$ cat src/rtl/vga_sync_pkg.sv
// Shared timing constants and coordinate type for the video timing generator
// and every drawing layer that consumes its signed spot coordinates.
package vga_pkg;

  typedef logic signed [10:0] coord_t;

  localparam int H_ACTIVE = 800;
  localparam int H_FP     = 56;
  localparam int H_SYNC   = 120;
  localparam int H_BP     = 64;
  localparam int V_ACTIVE = 600;
  localparam int V_FP     = 37;
  localparam int V_SYNC   = 6;
  localparam int V_BP     = 23;

  localparam int H_TOT = H_ACTIVE + H_FP + H_SYNC + H_BP;
  localparam int V_TOT = V_ACTIVE + V_FP + V_SYNC + V_BP;

  localparam logic [7:0] BORDER_LEVEL = 8'd255;

  // Inclusive signed window test used for the sync pulse decodes.
  function automatic logic in_range(input coord_t v, input coord_t lo, input coord_t hi);
    return (v >= lo) && (v <= hi);
  endfunction

endpackage

$ cat src/rtl/vga_sync_if.sv
// Bundle between the timing generator (master) and the drawing layers / VGA
// connector side (slave).
interface vga_sync_if;
  import vga_pkg::*;

  coord_t     spotX;
  coord_t     spotY;
  logic       new_frame;
  logic [7:0] pix_r;
  logic [7:0] pix_g;
  logic [7:0] pix_b;
  logic [7:0] vga_r;
  logic [7:0] vga_g;
  logic [7:0] vga_b;
  logic       vga_hs;
  logic       vga_vs;
  logic       vga_blank;

  modport master (
    output spotX, spotY, new_frame,
    output vga_r, vga_g, vga_b, vga_hs, vga_vs, vga_blank,
    input  pix_r, pix_g, pix_b
  );

  modport slave (
    input  spotX, spotY, new_frame,
    input  vga_r, vga_g, vga_b, vga_hs, vga_vs, vga_blank,
    output pix_r, pix_g, pix_b
  );

endinterface

$ cat src/rtl/vga_sync_counter.sv
// Signed wrap counter: counts MIN..MAX while enabled and flags the wrapping
// cycle so a following counter can chain off it.
import vga_pkg::*;

module sync_counter #(
  parameter coord_t MIN = -11'sd240,
  parameter coord_t MAX = 11'sd799
) (
  input  logic   clk,
  input  logic   rst,
  input  logic   en,
  output coord_t count,
  output logic   wrap
);

  coord_t count_r;

  assign wrap  = en && (count_r == MAX);
  assign count = count_r;

  // Count register: restart at MIN on reset or after reaching MAX.
  always_ff @(posedge clk) begin
    if (rst) begin
      count_r <= MIN;
    end else if (wrap) begin
      count_r <= MIN;
    end else if (en) begin
      count_r <= count_r + 11'sd1;
    end else begin
      count_r <= count_r;
    end
  end

endmodule

$ cat src/rtl/vga_sync.sv
// 800x600@72 timing generator with signed spot coordinates and a one-cycle
// aligned pixel stage. Optional macro VGA_BORDER_EN forces a white border.
import vga_pkg::*;

module vga_sync #(
  parameter int HACTIVE = H_ACTIVE,
  parameter int HFP     = H_FP,
  parameter int HSYNC   = H_SYNC,
  parameter int HBP     = H_BP,
  parameter int VACTIVE = V_ACTIVE,
  parameter int VFP     = V_FP,
  parameter int VSYNC   = V_SYNC,
  parameter int VBP     = V_BP
) (
  input  logic       clk,
  input  logic       rst,
  vga_sync_if.master bus
);

  localparam coord_t X_MIN = coord_t'(-(HFP + HSYNC + HBP));
  localparam coord_t X_MAX = coord_t'(HACTIVE - 1);
  localparam coord_t Y_MIN = coord_t'(-(VFP + VSYNC + VBP));
  localparam coord_t Y_MAX = coord_t'(VACTIVE - 1);
  localparam coord_t HS_LO = coord_t'(-(HSYNC + HBP));
  localparam coord_t HS_HI = coord_t'(-HBP - 1);
  localparam coord_t VS_LO = coord_t'(-(VSYNC + VBP));
  localparam coord_t VS_HI = coord_t'(-VBP - 1);

  coord_t     x_s;
  coord_t     y_s;
  logic       hwrap_s;
  logic       vwrap_s;
  logic       run_r;
  logic       new_frame_r;
  logic       active_s;
  logic       hs_s;
  logic       vs_s;
  logic [7:0] r_s;
  logic [7:0] g_s;
  logic [7:0] b_s;
  logic [7:0] r_r;
  logic [7:0] g_r;
  logic [7:0] b_r;
  logic       hs_r;
  logic       vs_r;
  logic       blank_r;

  // The first cycle after reset sits on the frame-start spot, so counting is held one edge.
  sync_counter #(.MIN(X_MIN), .MAX(X_MAX)) u_hcnt (
    .clk   (clk),
    .rst   (rst),
    .en    (run_r),
    .count (x_s),
    .wrap  (hwrap_s)
  );

  sync_counter #(.MIN(Y_MIN), .MAX(Y_MAX)) u_vcnt (
    .clk   (clk),
    .rst   (rst),
    .en    (hwrap_s),
    .count (y_s),
    .wrap  (vwrap_s)
  );

  // Run flag and frame pulse: pulse whenever the next spot is the frame start.
  always_ff @(posedge clk) begin
    if (rst) begin
      run_r       <= 1'b0;
      new_frame_r <= 1'b0;
    end else begin
      run_r       <= 1'b1;
      new_frame_r <= (~run_r) | vwrap_s;
    end
  end

  // Pixel stage decode for the current spot.
  always_comb begin
    active_s = (x_s >= 11'sd0) && (y_s >= 11'sd0);
    hs_s     = in_range(x_s, HS_LO, HS_HI);
    vs_s     = in_range(y_s, VS_LO, VS_HI);
    r_s      = 8'd0;
    g_s      = 8'd0;
    b_s      = 8'd0;
    if (active_s) begin
      r_s = bus.pix_r;
      g_s = bus.pix_g;
      b_s = bus.pix_b;
`ifdef VGA_BORDER_EN
      if ((x_s == 11'sd0) || (x_s == X_MAX) || (y_s == 11'sd0) || (y_s == Y_MAX)) begin
        r_s = BORDER_LEVEL;
        g_s = BORDER_LEVEL;
        b_s = BORDER_LEVEL;
      end else begin
        r_s = bus.pix_r;
        g_s = bus.pix_g;
        b_s = bus.pix_b;
      end
`endif
    end else begin
      r_s = 8'd0;
      g_s = 8'd0;
      b_s = 8'd0;
    end
  end

  // Pixel stage register keeps colour and syncs aligned one cycle behind the spot.
  always_ff @(posedge clk) begin
    if (rst) begin
      r_r     <= 8'd0;
      g_r     <= 8'd0;
      b_r     <= 8'd0;
      hs_r    <= 1'b0;
      vs_r    <= 1'b0;
      blank_r <= 1'b1;
    end else begin
      r_r     <= r_s;
      g_r     <= g_s;
      b_r     <= b_s;
      hs_r    <= hs_s;
      vs_r    <= vs_s;
      blank_r <= ~active_s;
    end
  end

  assign bus.spotX     = x_s;
  assign bus.spotY     = y_s;
  assign bus.new_frame = new_frame_r;
  assign bus.vga_r     = r_r;
  assign bus.vga_g     = g_r;
  assign bus.vga_b     = b_r;
  assign bus.vga_hs    = hs_r;
  assign bus.vga_vs    = vs_r;
  assign bus.vga_blank = blank_r;

endmodule
$ cat src/flat_wrapper.sv
// flat-port wrapper written by rule: the top's interface ports become plain ports
module vga_sync_flat 
#(
  parameter int HACTIVE = H_ACTIVE,
  parameter int HFP     = H_FP,
  parameter int HSYNC   = H_SYNC,
  parameter int HBP     = H_BP,
  parameter int VACTIVE = V_ACTIVE,
  parameter int VFP     = V_FP,
  parameter int VSYNC   = V_SYNC,
  parameter int VBP     = V_BP
)
  (clk, rst, bus_spotX, bus_spotY, bus_new_frame, bus_vga_r, bus_vga_g, bus_vga_b, bus_vga_hs, bus_vga_vs, bus_vga_blank, bus_pix_r, bus_pix_g, bus_pix_b);
  vga_sync_if bus_i ();
  input  logic clk;
  input  logic rst;
  output wire logic [$bits(bus_i.spotX)-1:0] bus_spotX;
  output wire logic [$bits(bus_i.spotY)-1:0] bus_spotY;
  output wire logic [$bits(bus_i.new_frame)-1:0] bus_new_frame;
  output wire logic [$bits(bus_i.vga_r)-1:0] bus_vga_r;
  output wire logic [$bits(bus_i.vga_g)-1:0] bus_vga_g;
  output wire logic [$bits(bus_i.vga_b)-1:0] bus_vga_b;
  output wire logic [$bits(bus_i.vga_hs)-1:0] bus_vga_hs;
  output wire logic [$bits(bus_i.vga_vs)-1:0] bus_vga_vs;
  output wire logic [$bits(bus_i.vga_blank)-1:0] bus_vga_blank;
  input wire logic [$bits(bus_i.pix_r)-1:0] bus_pix_r;
  input wire logic [$bits(bus_i.pix_g)-1:0] bus_pix_g;
  input wire logic [$bits(bus_i.pix_b)-1:0] bus_pix_b;
  assign bus_spotX = bus_i.spotX;
  assign bus_spotY = bus_i.spotY;
  assign bus_new_frame = bus_i.new_frame;
  assign bus_vga_r = bus_i.vga_r;
  assign bus_vga_g = bus_i.vga_g;
  assign bus_vga_b = bus_i.vga_b;
  assign bus_vga_hs = bus_i.vga_hs;
  assign bus_vga_vs = bus_i.vga_vs;
  assign bus_vga_blank = bus_i.vga_blank;
  assign bus_i.pix_r = bus_pix_r;
  assign bus_i.pix_g = bus_pix_g;
  assign bus_i.pix_b = bus_pix_b;
  vga_sync #(.HACTIVE(HACTIVE), .HFP(HFP), .HSYNC(HSYNC), .HBP(HBP), .VACTIVE(VACTIVE), .VFP(VFP), .VSYNC(VSYNC), .VBP(VBP)) u_core (.clk(clk), .rst(rst), .bus(bus_i));
endmodule
$ cat config.mk
export PLATFORM = ihp-sg13g2
export DESIGN_NAME = vga_sync_flat
export DESIGN_NICKNAME = d
export VERILOG_FILES = /design/src/rtl/vga_sync_pkg.sv /design/src/rtl/vga_sync_if.sv /design/src/rtl/vga_sync_counter.sv /design/src/rtl/vga_sync.sv /design/src/flat_wrapper.sv
export SDC_FILE = /design/constraint.sdc
export NUM_CORES = 1
export LEC_CHECK = 0
export BUFFER_PORTS_ARGS = -buffer_cell sg13g2_buf_2
export CORE_MARGIN = 24
export CORE_UTILIZATION = 46
export DETAILED_ROUTE_END_ITERATION = 16
export MAX_ROUTING_LAYER = Metal4
export PLACE_DENSITY_LB_ADDON = 0.3
export SYNTH_ARGS = -nofsm -noshare
export SYNTH_HDL_FRONTEND = slang
export SYNTH_SLANG_ARGS = --single-unit
$ cat constraint.sdc
create_clock -name clk -period 1.3 [get_ports clk]
set_clock_uncertainty 0.2 [all_clocks]
set_input_delay 0.065 -clock clk [delete_from_list [all_inputs] [get_ports clk]]
set_output_delay 0.065 -clock clk [all_outputs]
set_load 0.01 [all_outputs]
# Yosys cells after proc, flatten, opt, wreduce, memory -nomap -nowiden
# Index checks and enable logic that the tools add are counted.
# op_classes
mux	1
n_eq_ne	2
n_reduce_logical	8
add_sub_neg	2
n_lt_le_gt_ge	6
n_bitwise	3
# op_table
cell	n
$add 11x2->11 const B	2
$eq 11x11->1 const B	2
$ge 11x1->1 const B	2
$ge 11x6->1 const B	1
$ge 11x9->1 const B	1
$le 11x6->1 const B	1
$le 11x8->1 const B	1
$reduce_or 2->1	3
$logic_and 1x1->1	5
$not 1->1	2
$mux 1	1
$or 1x1->1	1
# totals
regBits	51
output_inout_bits	50
wordCells	32

# Logic depth before layout (Yosys ltp)
# Gate-level depths: netlist of the first run.
# logic_depth
ltp_word	4
mapped_depth	5
ltp_nobuf	4

# Cells and area by module
# A second synthesis of the first run with hierarchy kept.
# unflattened
cells_unflattened	181
hier_area_um2	3830.2
# modules_own_cells
mod	cells_each	area_per_inst_um2	instances
vga_sync	73	1847.1	1
sync_counter (u_core.u_hcnt)	56	1025.1	1
sync_counter (u_core.u_vcnt)	52	958.0	1

# Worst setup path before layout of the first run
# No wires, ideal clock.
# synth_timing
kind	register -> register
from	reg u_core.u_hcnt.count_r[0] (netlist: u_core.u_hcnt.count[0])
to	reg u_core.u_vcnt.count_r[2] (netlist: u_core.u_vcnt.count[2])
path_stages_with_launch	6
path_buffers	1
setup_slack_ns	0.004
required_time_ns	0.981
arrival_time_ns	0.977
path_cell_list	dfrbpq_1 > nand4_1 > buf_4 > nor4_1 > nand3b_1 > a21o_1
# synth_between
elab_chain_len	4
# synth_rtl
element	line_no	source
start, declared	vga_sync_counter.sv:16	coord_t count_r;
start signal, assigned	vga_sync_counter.sv:28	count_r <= count_r + 11'sd1;
start signal, assigned	vga_sync_counter.sv:30	count_r <= count_r;
$eq 11x11->1 (*)	vga_sync_counter.sv:18	assign wrap = en && (count_r == MAX);
$logic_and 1x1->1 (*)	vga_sync_counter.sv:18	
$logic_and 1x1->1	vga_sync_counter.sv:18	
$reduce_or 2->1 (no line)	-	
end signal, assigned	vga_sync_counter.sv:28	
end signal, assigned	vga_sync_counter.sv:30	
end, declared	vga_sync_counter.sv:16	
# Every way passes the cells marked *; elsewhere a longest branch is shown, timed or not.
# A chain may end at the register's enable or synchronous reset.

# Worst setup path in the final report of the first run
# layout_timing
from	reg u_core.u_hcnt.count_r[9] (netlist: u_core.u_hcnt.count[9])
to	reg u_core.u_vcnt.count_r[7] (netlist: u_core.u_vcnt.count[7])
# Same word-level chain as after synthesis.

==> results of run 1 <==
-- cell type report --
class	count	area share [%]
sequential	51	41.9
timing repair buffer	145	24.4
multi-input combinational	136	23.7
tie	51	6.21
clock buffer	9	2.19
inverter	12	1.10
clock inverter	5	0.457
-- synth_stat cells (all sizes together) --
library cell,instances
a21o,3
a21oi,5
a221oi,1
a22oi,4
and2,26
and3,2
buf,7
dfrbpq,51
inv,12
mux2,1
nand2,12
nand2b,3
nand3,4
nand3b,2
nand4,6
nor2,24
nor2b,1
nor3,7
nor4,10
o21ai,6
or2,5
or4,2
tiehi,1
xnor2,10
xor2,2
-- worst max path at each step --
stage	slack, ps	end	from
2_1_floorplan	4	u_core.u_vcnt.count[2]$_SDFFE_PP1P_	u_core.u_hcnt.count[0]$_SDFFE_PP0P_
3_3_place_gp	-20	u_core.u_vcnt.count[2]$_SDFFE_PP1P_	u_core.u_hcnt.count[2]$_SDFFE_PP0P_
3_5_place_dp	-30	u_core.u_vcnt.count[3]$_SDFFE_PP1P_	u_core.u_hcnt.count[5]$_SDFFE_PP0P_
4_1_cts	-8	u_core.u_vcnt.count[0]$_SDFFE_PP0P_	u_core.u_hcnt.count[10]$_SDFFE_PP1P_
5_1_grt	-80	u_core.u_vcnt.count[7]$_SDFFE_PP1P_	u_core.u_hcnt.count[9]$_SDFFE_PP1P_
6_report	6	u_core.u_vcnt.count[7]$_SDFFE_PP1P_	u_core.u_hcnt.count[9]$_SDFFE_PP1P_
-- metal layers --
layer / up-vias / wire length (um) / GRT usage [%] / share of wire, %
Metal1: 1086 / - / - / -
Metal2: 907 / 5210 / 17.6 / 53
Metal3: 44 / 4380 / 10.7 / 45
Metal4: 0 / 180 / 0 / 1.8
Metal5: - / 0 / - / 0
-- report_power, final --
group          internal, mW  total (mW)  switching [mW]
Combinational        0.0740       0.132          0.0579
Clock                 0.267       0.614           0.347
Sequential             2.06        2.06         0.00237
-- kinds of logic (layout without fill, tap and decap cells) --
logic type | after synthesis | in the layout | share of synthesized area, %
simple gates | 104 | 104 | 24.2
flops | 51 | 51 | 62.3
compound gates | 19 | 19 | 4.88
buf+inv | 19 | 171 | 3.67
xor+xnor | 12 | 12 | 4.34
other cells | 1 | 51 | 0.181
mux | 1 | 1 | 0.453
-- worst max-delay path: stages (launching register included) --
cell and delay [ps]:
sg13g2_dfrbpq_1 190, sg13g2_nand4_1 230, sg13g2_nor4_2 230, sg13g2_buf_2 160, sg13g2_buf_1 90, sg13g2_a22oi_1 60
-- flip-flops by register name, indices dropped and copies added (netlist names) --
name,count
u_core.u_hcnt.count,11
u_core.bus.vga_r,8
u_core.bus.vga_vs,1
u_core.bus.vga_blank,1
u_core.bus.new_frame,1
u_core.bus.vga_g,8
u_core.run_r,1
u_core.u_vcnt.count,11
u_core.bus.vga_b,8
u_core.bus.vga_hs,1
-- through the flow --
step	hold slack [ps]	setup slack (ps)	TNS (ps)	instances	power, mW
6_report	154	5.93	0	409	2.81
5_1_grt	127	-83.7	-936	409	2.90
4_1_cts	142	-7.65	-7.65	404	2.81
3_5_place_dp	16.7	-27.0	-49.4	364	2.17
3_3_place_gp	15.5	-17.2	-28.4	364	2.17
2_1_floorplan	-48.5	3.64	0	257	2.13
-- repair_timing --
action,in CTS,in global routing
endpoints found under the setup margin,10,30
pin swaps,3,18
setup buffers,1,5
hold buffers,25,0
endpoints found under the hold margin,35,0
resized for setup,4,16
==> impl_results.rst, run 1 <==
.. list-table::
   :header-rows: 1

   * - Metric
     - Value
   * - Area added between synthesis and finish
     - 48.6%
   * - Initial antenna violation count
     - 0
   * - N_diodes
     - 0
   * - TritonCTS clock tree
     - built
   * - Yosys Warn Count
     - 1
   * - Power per cell area
     - 471 mW/mm^2
   * - Worst hold path endpoint
     - u_core.bus.vga_b[3]$_SDFF_PP0_
   * - Crit. End Element
     - register
   * - Multi-input logic area
     - 0.00141 mm^2
   * - Top fanout value on the critical path
     - 5
   * - Ratio of cells with drive above 1 in the final layout
     - roughly 27%
   * - Commonest non-fill, non-tap cells in the layout
     - sg13g2_buf_2 (82), sg13g2_tiehi (51), sg13g2_dfrbpq_1 (50), sg13g2_buf_1 (34), sg13g2_and2_1 (26)
   * - GP Congestion
     - between 0.7 and 0.8
   * - Status
     - completed
   * - Launch instance of the worst min-delay path
     - bus_pix_b[3]
   * - Chip height
     - about 140 um
   * - Slew Viols, Final
     - 0
   * - Path category of the worst min-delay check
     - input pin to register
   * - Worst Hold Depth
     - 3
   * - Placed wire-length estimate
     - 7020 um
   * - Number of sinks on the clock net
     - 51
   * - Worst R2R Setup Slack
     - 6 ps
   * - Data arrival at the endpoint of the critical path
     - approximately 1200 ps
   * - Top cell type by total area after synthesis
     - sg13g2_dfrbpq_1
   * - Sort of element at the start of the critical path
     - register
   * - Dpl cell area
     - 0.00527 mm^2
   * - Hold violation count in the final report
     - 0
   * - DR DRC count
     - 0
   * - FF+latch count, synth
     - around 50
   * - WS Path Type
     - register to register
   * - Leak Pwr
     - roughly 190 nW
   * - Number of buffers on the longest clock path
     - 2
   * - Worst slew pin tran
     - ~230 ps
   * - Total length of routed wires
     - between 9000 and 10000 um
   * - Initial cell density of the core
     - between 40% and 50%
   * - Number of fillers in the final layout
     - approximately 400
   * - Distinct cell type count of the synthesized netlist
     - 30
   * - End of the worst register-to-register path
     - u_core.u_vcnt.count[7]$_SDFFE_PP1P_
   * - Worst slew slack as a fraction of its limit
     - about nine tenths
   * - Most common cell after layout, fill and taps aside
     - sg13g2_buf_2
   * - Shortest clock period the worst path allows after layout
     - 1290 ps
   * - Post-Synthesis Cell Area
     - between 0.004 and 0.005 mm^2
   * - Via total after detailed routing
     - about 2000
   * - Average size of a mapped cell
     - around 19 um^2
   * - Number of global-route vias before repair
     - 2109
   * - Storage element area
     - around 0.0025 mm^2
   * - Final core utilization
     - a little over two thirds
   * - Max frequency
     - 0.773 GHz
   * - Number of nets in the layout
     - approximately 430
   * - Port bufs
     - between 70 and 80
   * - Antenna violation net count after detailed routing
     - 0
   * - Die X
     - about 140 um
   * - Share of Yosys cell area claimed by the top area cell type
     - 62.3%
   * - Pin count of the biggest net entering global routing
     - 9
   * - Post-synthesis sequential area ratio
     - between 60% and 70%
   * - I/O pins
     - 76
   * - Setup-violating endpoint count in the final report
     - 0
   * - Reg2Reg Depth
     - 5
   * - Leading post-synthesis cells by cell area
     - sg13g2_dfrbpq_1 (62%), sg13g2_and2_1 (5.9%), sg13g2_nor2_1 (4.3%)
   * - Tcrit/Tclk final
     - approximately 100%
   * - Maxcap violations
     - 0
   * - Source-to-sink clock delay at the later pin of the worst-skew pair
     - approximately 230 ps
   * - Via-per-instance ratio
     - approximately 5
   * - Launch instance of the worst register-to-register path
     - u_core.u_hcnt.count[9]$_SDFFE_PP1P_
   * - Drt pass-1 iters
     - 4
   * - Detailed-route wire length per cell
     - 23.9 um
   * - CTS clk-pin slew, worst paths
     - roughly 50 ps
   * - Setup repair after global routing missed its margin
     - yes
   * - Clock root buffer
     - sg13g2_buf_4
   * - Well-tap cell count
     - 0
   * - Post-Layout Inst Area
     - between 0.005 and 0.006 mm^2
   * - Placeable core region
     - about 0.0084 mm^2
   * - # H-tree levels
     - 3
   * - Max-fanout violation count
     - 0
   * - Total die area
     - roughly 0.020 mm^2
   * - Required time of the worst setup path
     - between 1000 and 1500 ps
   * - Grt total ovfl
     - 0
   * - Peak VDD IR
     - approximately 13 mV
   * - Std cell rows
     - 24
   * - Number of buffers inserted during clock tree synthesis
     - 9
   * - Wire length of the first global-routing pass
     - ~15000 um
   * - Synth Instances
     - 207
   * - GRT Total Usage
     - 9.53%
   * - Number of violations reported at the end of detailed-routing iteration 0
     - around 110
Power figures use the tool's default switching activity.
==> inputs of run 2 (changes only) <==
- CELL_PAD_IN_SITES_DETAIL_PLACEMENT: not set -> 1
- CELL_PAD_IN_SITES_GLOBAL_PLACEMENT: not set -> 1
- CORE_UTILIZATION: 46 -> 37
- SLEW_MARGIN: not set -> 20
==> run 2 against run 1 <==
  * The flow now finishes with violations (negative setup slack)
  * Fmax shrank 3.4%
  * Total power fell by 0.73%
  * Global-route usage decreased by 1.2 points
  * Clock power down 3%
  * Sequential share of layout area rose by 0.32 points
  * Via count down 2.9%
  * Routed wire length up 2.8%
==> impl_results.rst, run 2 (same netlist as run 1, synthesis figures left out) <==
.. list-table::
   :header-rows: 1

   * - Metric
     - Value
   * - Initial cell density of the core
     - 39.4% (-8.1 points)
   * - Final core utilization
     - 58.0% (-13 points)
   * - Worst slew pin tran
     - 277 ps (+43.9 ps)
   * - Drt pass-1 iters
     - 4 (unchanged)
   * - Number of buffers on the longest clock path
     - 2 (unchanged)
   * - Setup-violating endpoint count in the final report
     - 8 (+8)
   * - Ratio of cells with drive above 1 in the final layout
     - 26.3% (-1.1 points)
   * - Initial antenna violation count
     - 0 (unchanged)
   * - Leak Pwr
     - 264 nW (+36%)
   * - Required time of the worst setup path
     - 1200 ps (about the same)
   * - Number of global-route vias before repair
     - 2179 (+3.3%)
   * - Length of routed Metal4 wiring
     - 67 um (-63%)
   * - Placed wire-length estimate
     - 7250 um (+3.2%)
   * - Top fanout value on the critical path
     - 6 (+1)
   * - TritonCTS clock tree
     - built
   * - Total length of routed wires
     - 10000 um (+2.8%)
   * - Number of nets in the layout
     - 430 (-0.46%)
   * - Placeable core region
     - 0.0102 mm^2 (+21%)
   * - Setup slack after layout
     - -40.1 ps (-46.0 ps)
   * - GRT Total Usage
     - 8.31% (-1.2 points)
   * - Crit. End Element
     - register
   * - Detailed-routed wire length on Metal3
     - 4280 um (-2.3%)
   * - Via total after detailed routing
     - 1978 (-2.9%)
   * - Well-tap cell count
     - 0 (unchanged)
   * - Area added between synthesis and finish
     - 47.4%
   * - Path category of the worst min-delay check
     - register to register
   * - Total die area
     - 0.0231 mm^2 (+16%)
   * - Port bufs
     - 75 (unchanged)
   * - Critical path startpoint
     - u_core.u_hcnt.count[10]$_SDFFE_PP1P_
   * - DR DRC count
     - 0 (unchanged)
   * - Clock root buffer
     - sg13g2_buf_4
   * - Status
     - finished, violations left
   * - Number of sinks on the clock net
     - 51 (unchanged)
   * - Chip height
     - 152 um (+7.6%)
   * - Worst R2R Setup Slack
     - -40 ps (-50 ps)
   * - Post-route total power
     - 2.79 mW (-0.73%)
   * - Worst slew slack as a fraction of its limit
     - 88.9% (-1.8 points)
   * - Pin count of the biggest net entering global routing
     - 9 (unchanged)
   * - Most common cell after layout, fill and taps aside
     - sg13g2_buf_2
   * - N_diodes
     - 0 (unchanged)
   * - Setup repair after global routing missed its margin
     - yes
   * - Maxcap violations
     - 0 (unchanged)
   * - Die X
     - 152 um (+7.6%)
   * - Wire length of the first global-routing pass
     - 15500 um (+5.1%)
   * - Grt total ovfl
     - 0 (unchanged)
   * - Worst Hold Depth
     - 2 (-1)
   * - Source-to-sink clock delay at the later pin of the worst-skew pair
     - 230 ps (about the same)
   * - Via-per-instance ratio
     - 4.86 (-2.4%)
   * - Number of buffers inserted during clock tree synthesis
     - 9 (unchanged)
   * - Peak VDD IR
     - 4.35 mV (-65%)
   * - Max frequency
     - 0.746 GHz (-3.4%)
   * - GP Congestion
     - 0.685 (-4.5%)
   * - Critical-path cell list
     - or4_1 -> nor4_2 -> buf_2 -> o21ai_1 -> buf_1 -> a22oi_1
   * - Slowest-stage cell, CP
     - sg13g2_or4_1
   * - Delay of the slowest cell on the worst path
     - 270 ps (+40 ps)
   * - WS Path Type
     - register to register
   * - Max-fanout violation count
     - 0 (unchanged)
   * - Number of violations reported at the end of detailed-routing iteration 0
     - 85 (-25%)
   * - Hold violation count in the final report
     - 0 (unchanged)
   * - Data arrival at the endpoint of the critical path
     - 1240 ps (+40 ps)
   * - I/O pins
     - 76 (unchanged)
   * - Power per cell area
     - 472 mW/mm^2 (about the same)
   * - Shortest clock period the worst path allows after layout
     - 1340 ps (+46.0 ps)
   * - Tcrit/Tclk final
     - 103% (+3.5 points)
   * - Std cell rows
     - 26 (+8.3%)
   * - Launch instance of the worst min-delay path
     - u_core.u_vcnt.count[5]$_SDFFE_PP1P_
   * - Failing checks
     - negative setup slack
   * - Worst hold path endpoint
     - u_core.bus.vga_vs$_SDFF_PP0_
   * - Launch instance of the worst register-to-register path
     - u_core.u_hcnt.count[10]$_SDFFE_PP1P_
   * - Post-route Metal2 wirelength
     - 5690 um (+9.3%)
   * - Slew Viols, Final
     - 0 (unchanged)
   * - End of the worst register-to-register path
     - u_core.u_vcnt.count[7]$_SDFFE_PP1P_
   * - Commonest non-fill, non-tap cells in the layout
     - sg13g2_buf_2 (87), sg13g2_dfrbpq_1 (51), sg13g2_tiehi (51), sg13g2_buf_1 (30), sg13g2_and2_1 (26)
   * - Reg2Reg Depth
     - 6 (+1)
   * - CTS clk-pin slew, worst paths
     - 50 ps (about the same)
   * - Antenna violation net count after detailed routing
     - 0 (unchanged)
   * - Sort of element at the start of the critical path
     - register
   * - # H-tree levels
     - 3 (unchanged)
   * - Detailed-route wire length per cell
     - 24.7 um (+3.3%)
## run 2: final cells by class
class | instances | area, um^2
fillers | 667 | 4280
flip-flops and latches | 51 | 2500
repair buffers | 143 | 1430
multi-input cells | 136 | 1390
tie cells | 51 | 370
clock buffers | 9 | 131
inverters | 12 | 65.3
clock inverters | 5 | 27.2
## run 2: critical path, delay by kind of cell, from the launching register on
kind	cells	cell delay, ps
AOI/OAI and AO/OA	2	160
DFF	1	180
and+or+nand+nor	2	420
buffers and inverters	2	240
## run 2: where the power goes
group	switching (mW)	internal, mW
Sequential	0.00250	2.06
Clock	0.328	0.267
Combinational	0.0568	0.0727
## run 2: worst max-delay path by stage
stage | to | cells after the start
2_1_floorplan | u_core.u_vcnt.count[2]$_SDFFE_PP1P_ | 5
3_3_place_gp | u_core.u_vcnt.count[2]$_SDFFE_PP1P_ | 4
3_5_place_dp | u_core.u_vcnt.count[8]$_SDFFE_PP1P_ | 6
4_1_cts | u_core.u_vcnt.count[6]$_SDFFE_PP0P_ | 6
5_1_grt | u_core.u_vcnt.count[7]$_SDFFE_PP1P_ | 6
6_report | u_core.u_vcnt.count[7]$_SDFFE_PP1P_ | 6
## run 2: timing repair
action,in CTS,in global routing
gates resized for setup,3,9
hold buffers,25,0
pin swaps,2,3
endpoints found under the hold margin,33,0
setup buffers,2,4
setup endpoints to repair,7,23
## run 2: routing by layer
metal | up-vias | share of wire [%] | track usage [%]
Metal5 | - | 0 | -
Metal4 | 0 | 0.67 | 0
Metal3 | 13 | 43 | 9.28
Metal2 | 888 | 57 | 15.4
Metal1 | 1077 | - | -
## run 2: per-stage QoR
stage | hold slack (ps) | worst slack (ps) | cell area [um^2] | std cells | TNS (ps)
floorplan | -48.5 | 3.64 | 4370 | 257 | 0
global placement | 15.3 | 3.12 | 5260 | 362 | 0
detailed placement | 16.9 | -39.6 | 5260 | 362 | -104
CTS | 137 | -22.6 | 5840 | 403 | -148
global route | 126 | -132 | 5910 | 407 | -1360
finish | 141 | -40.1 | 5910 | 407 | -172
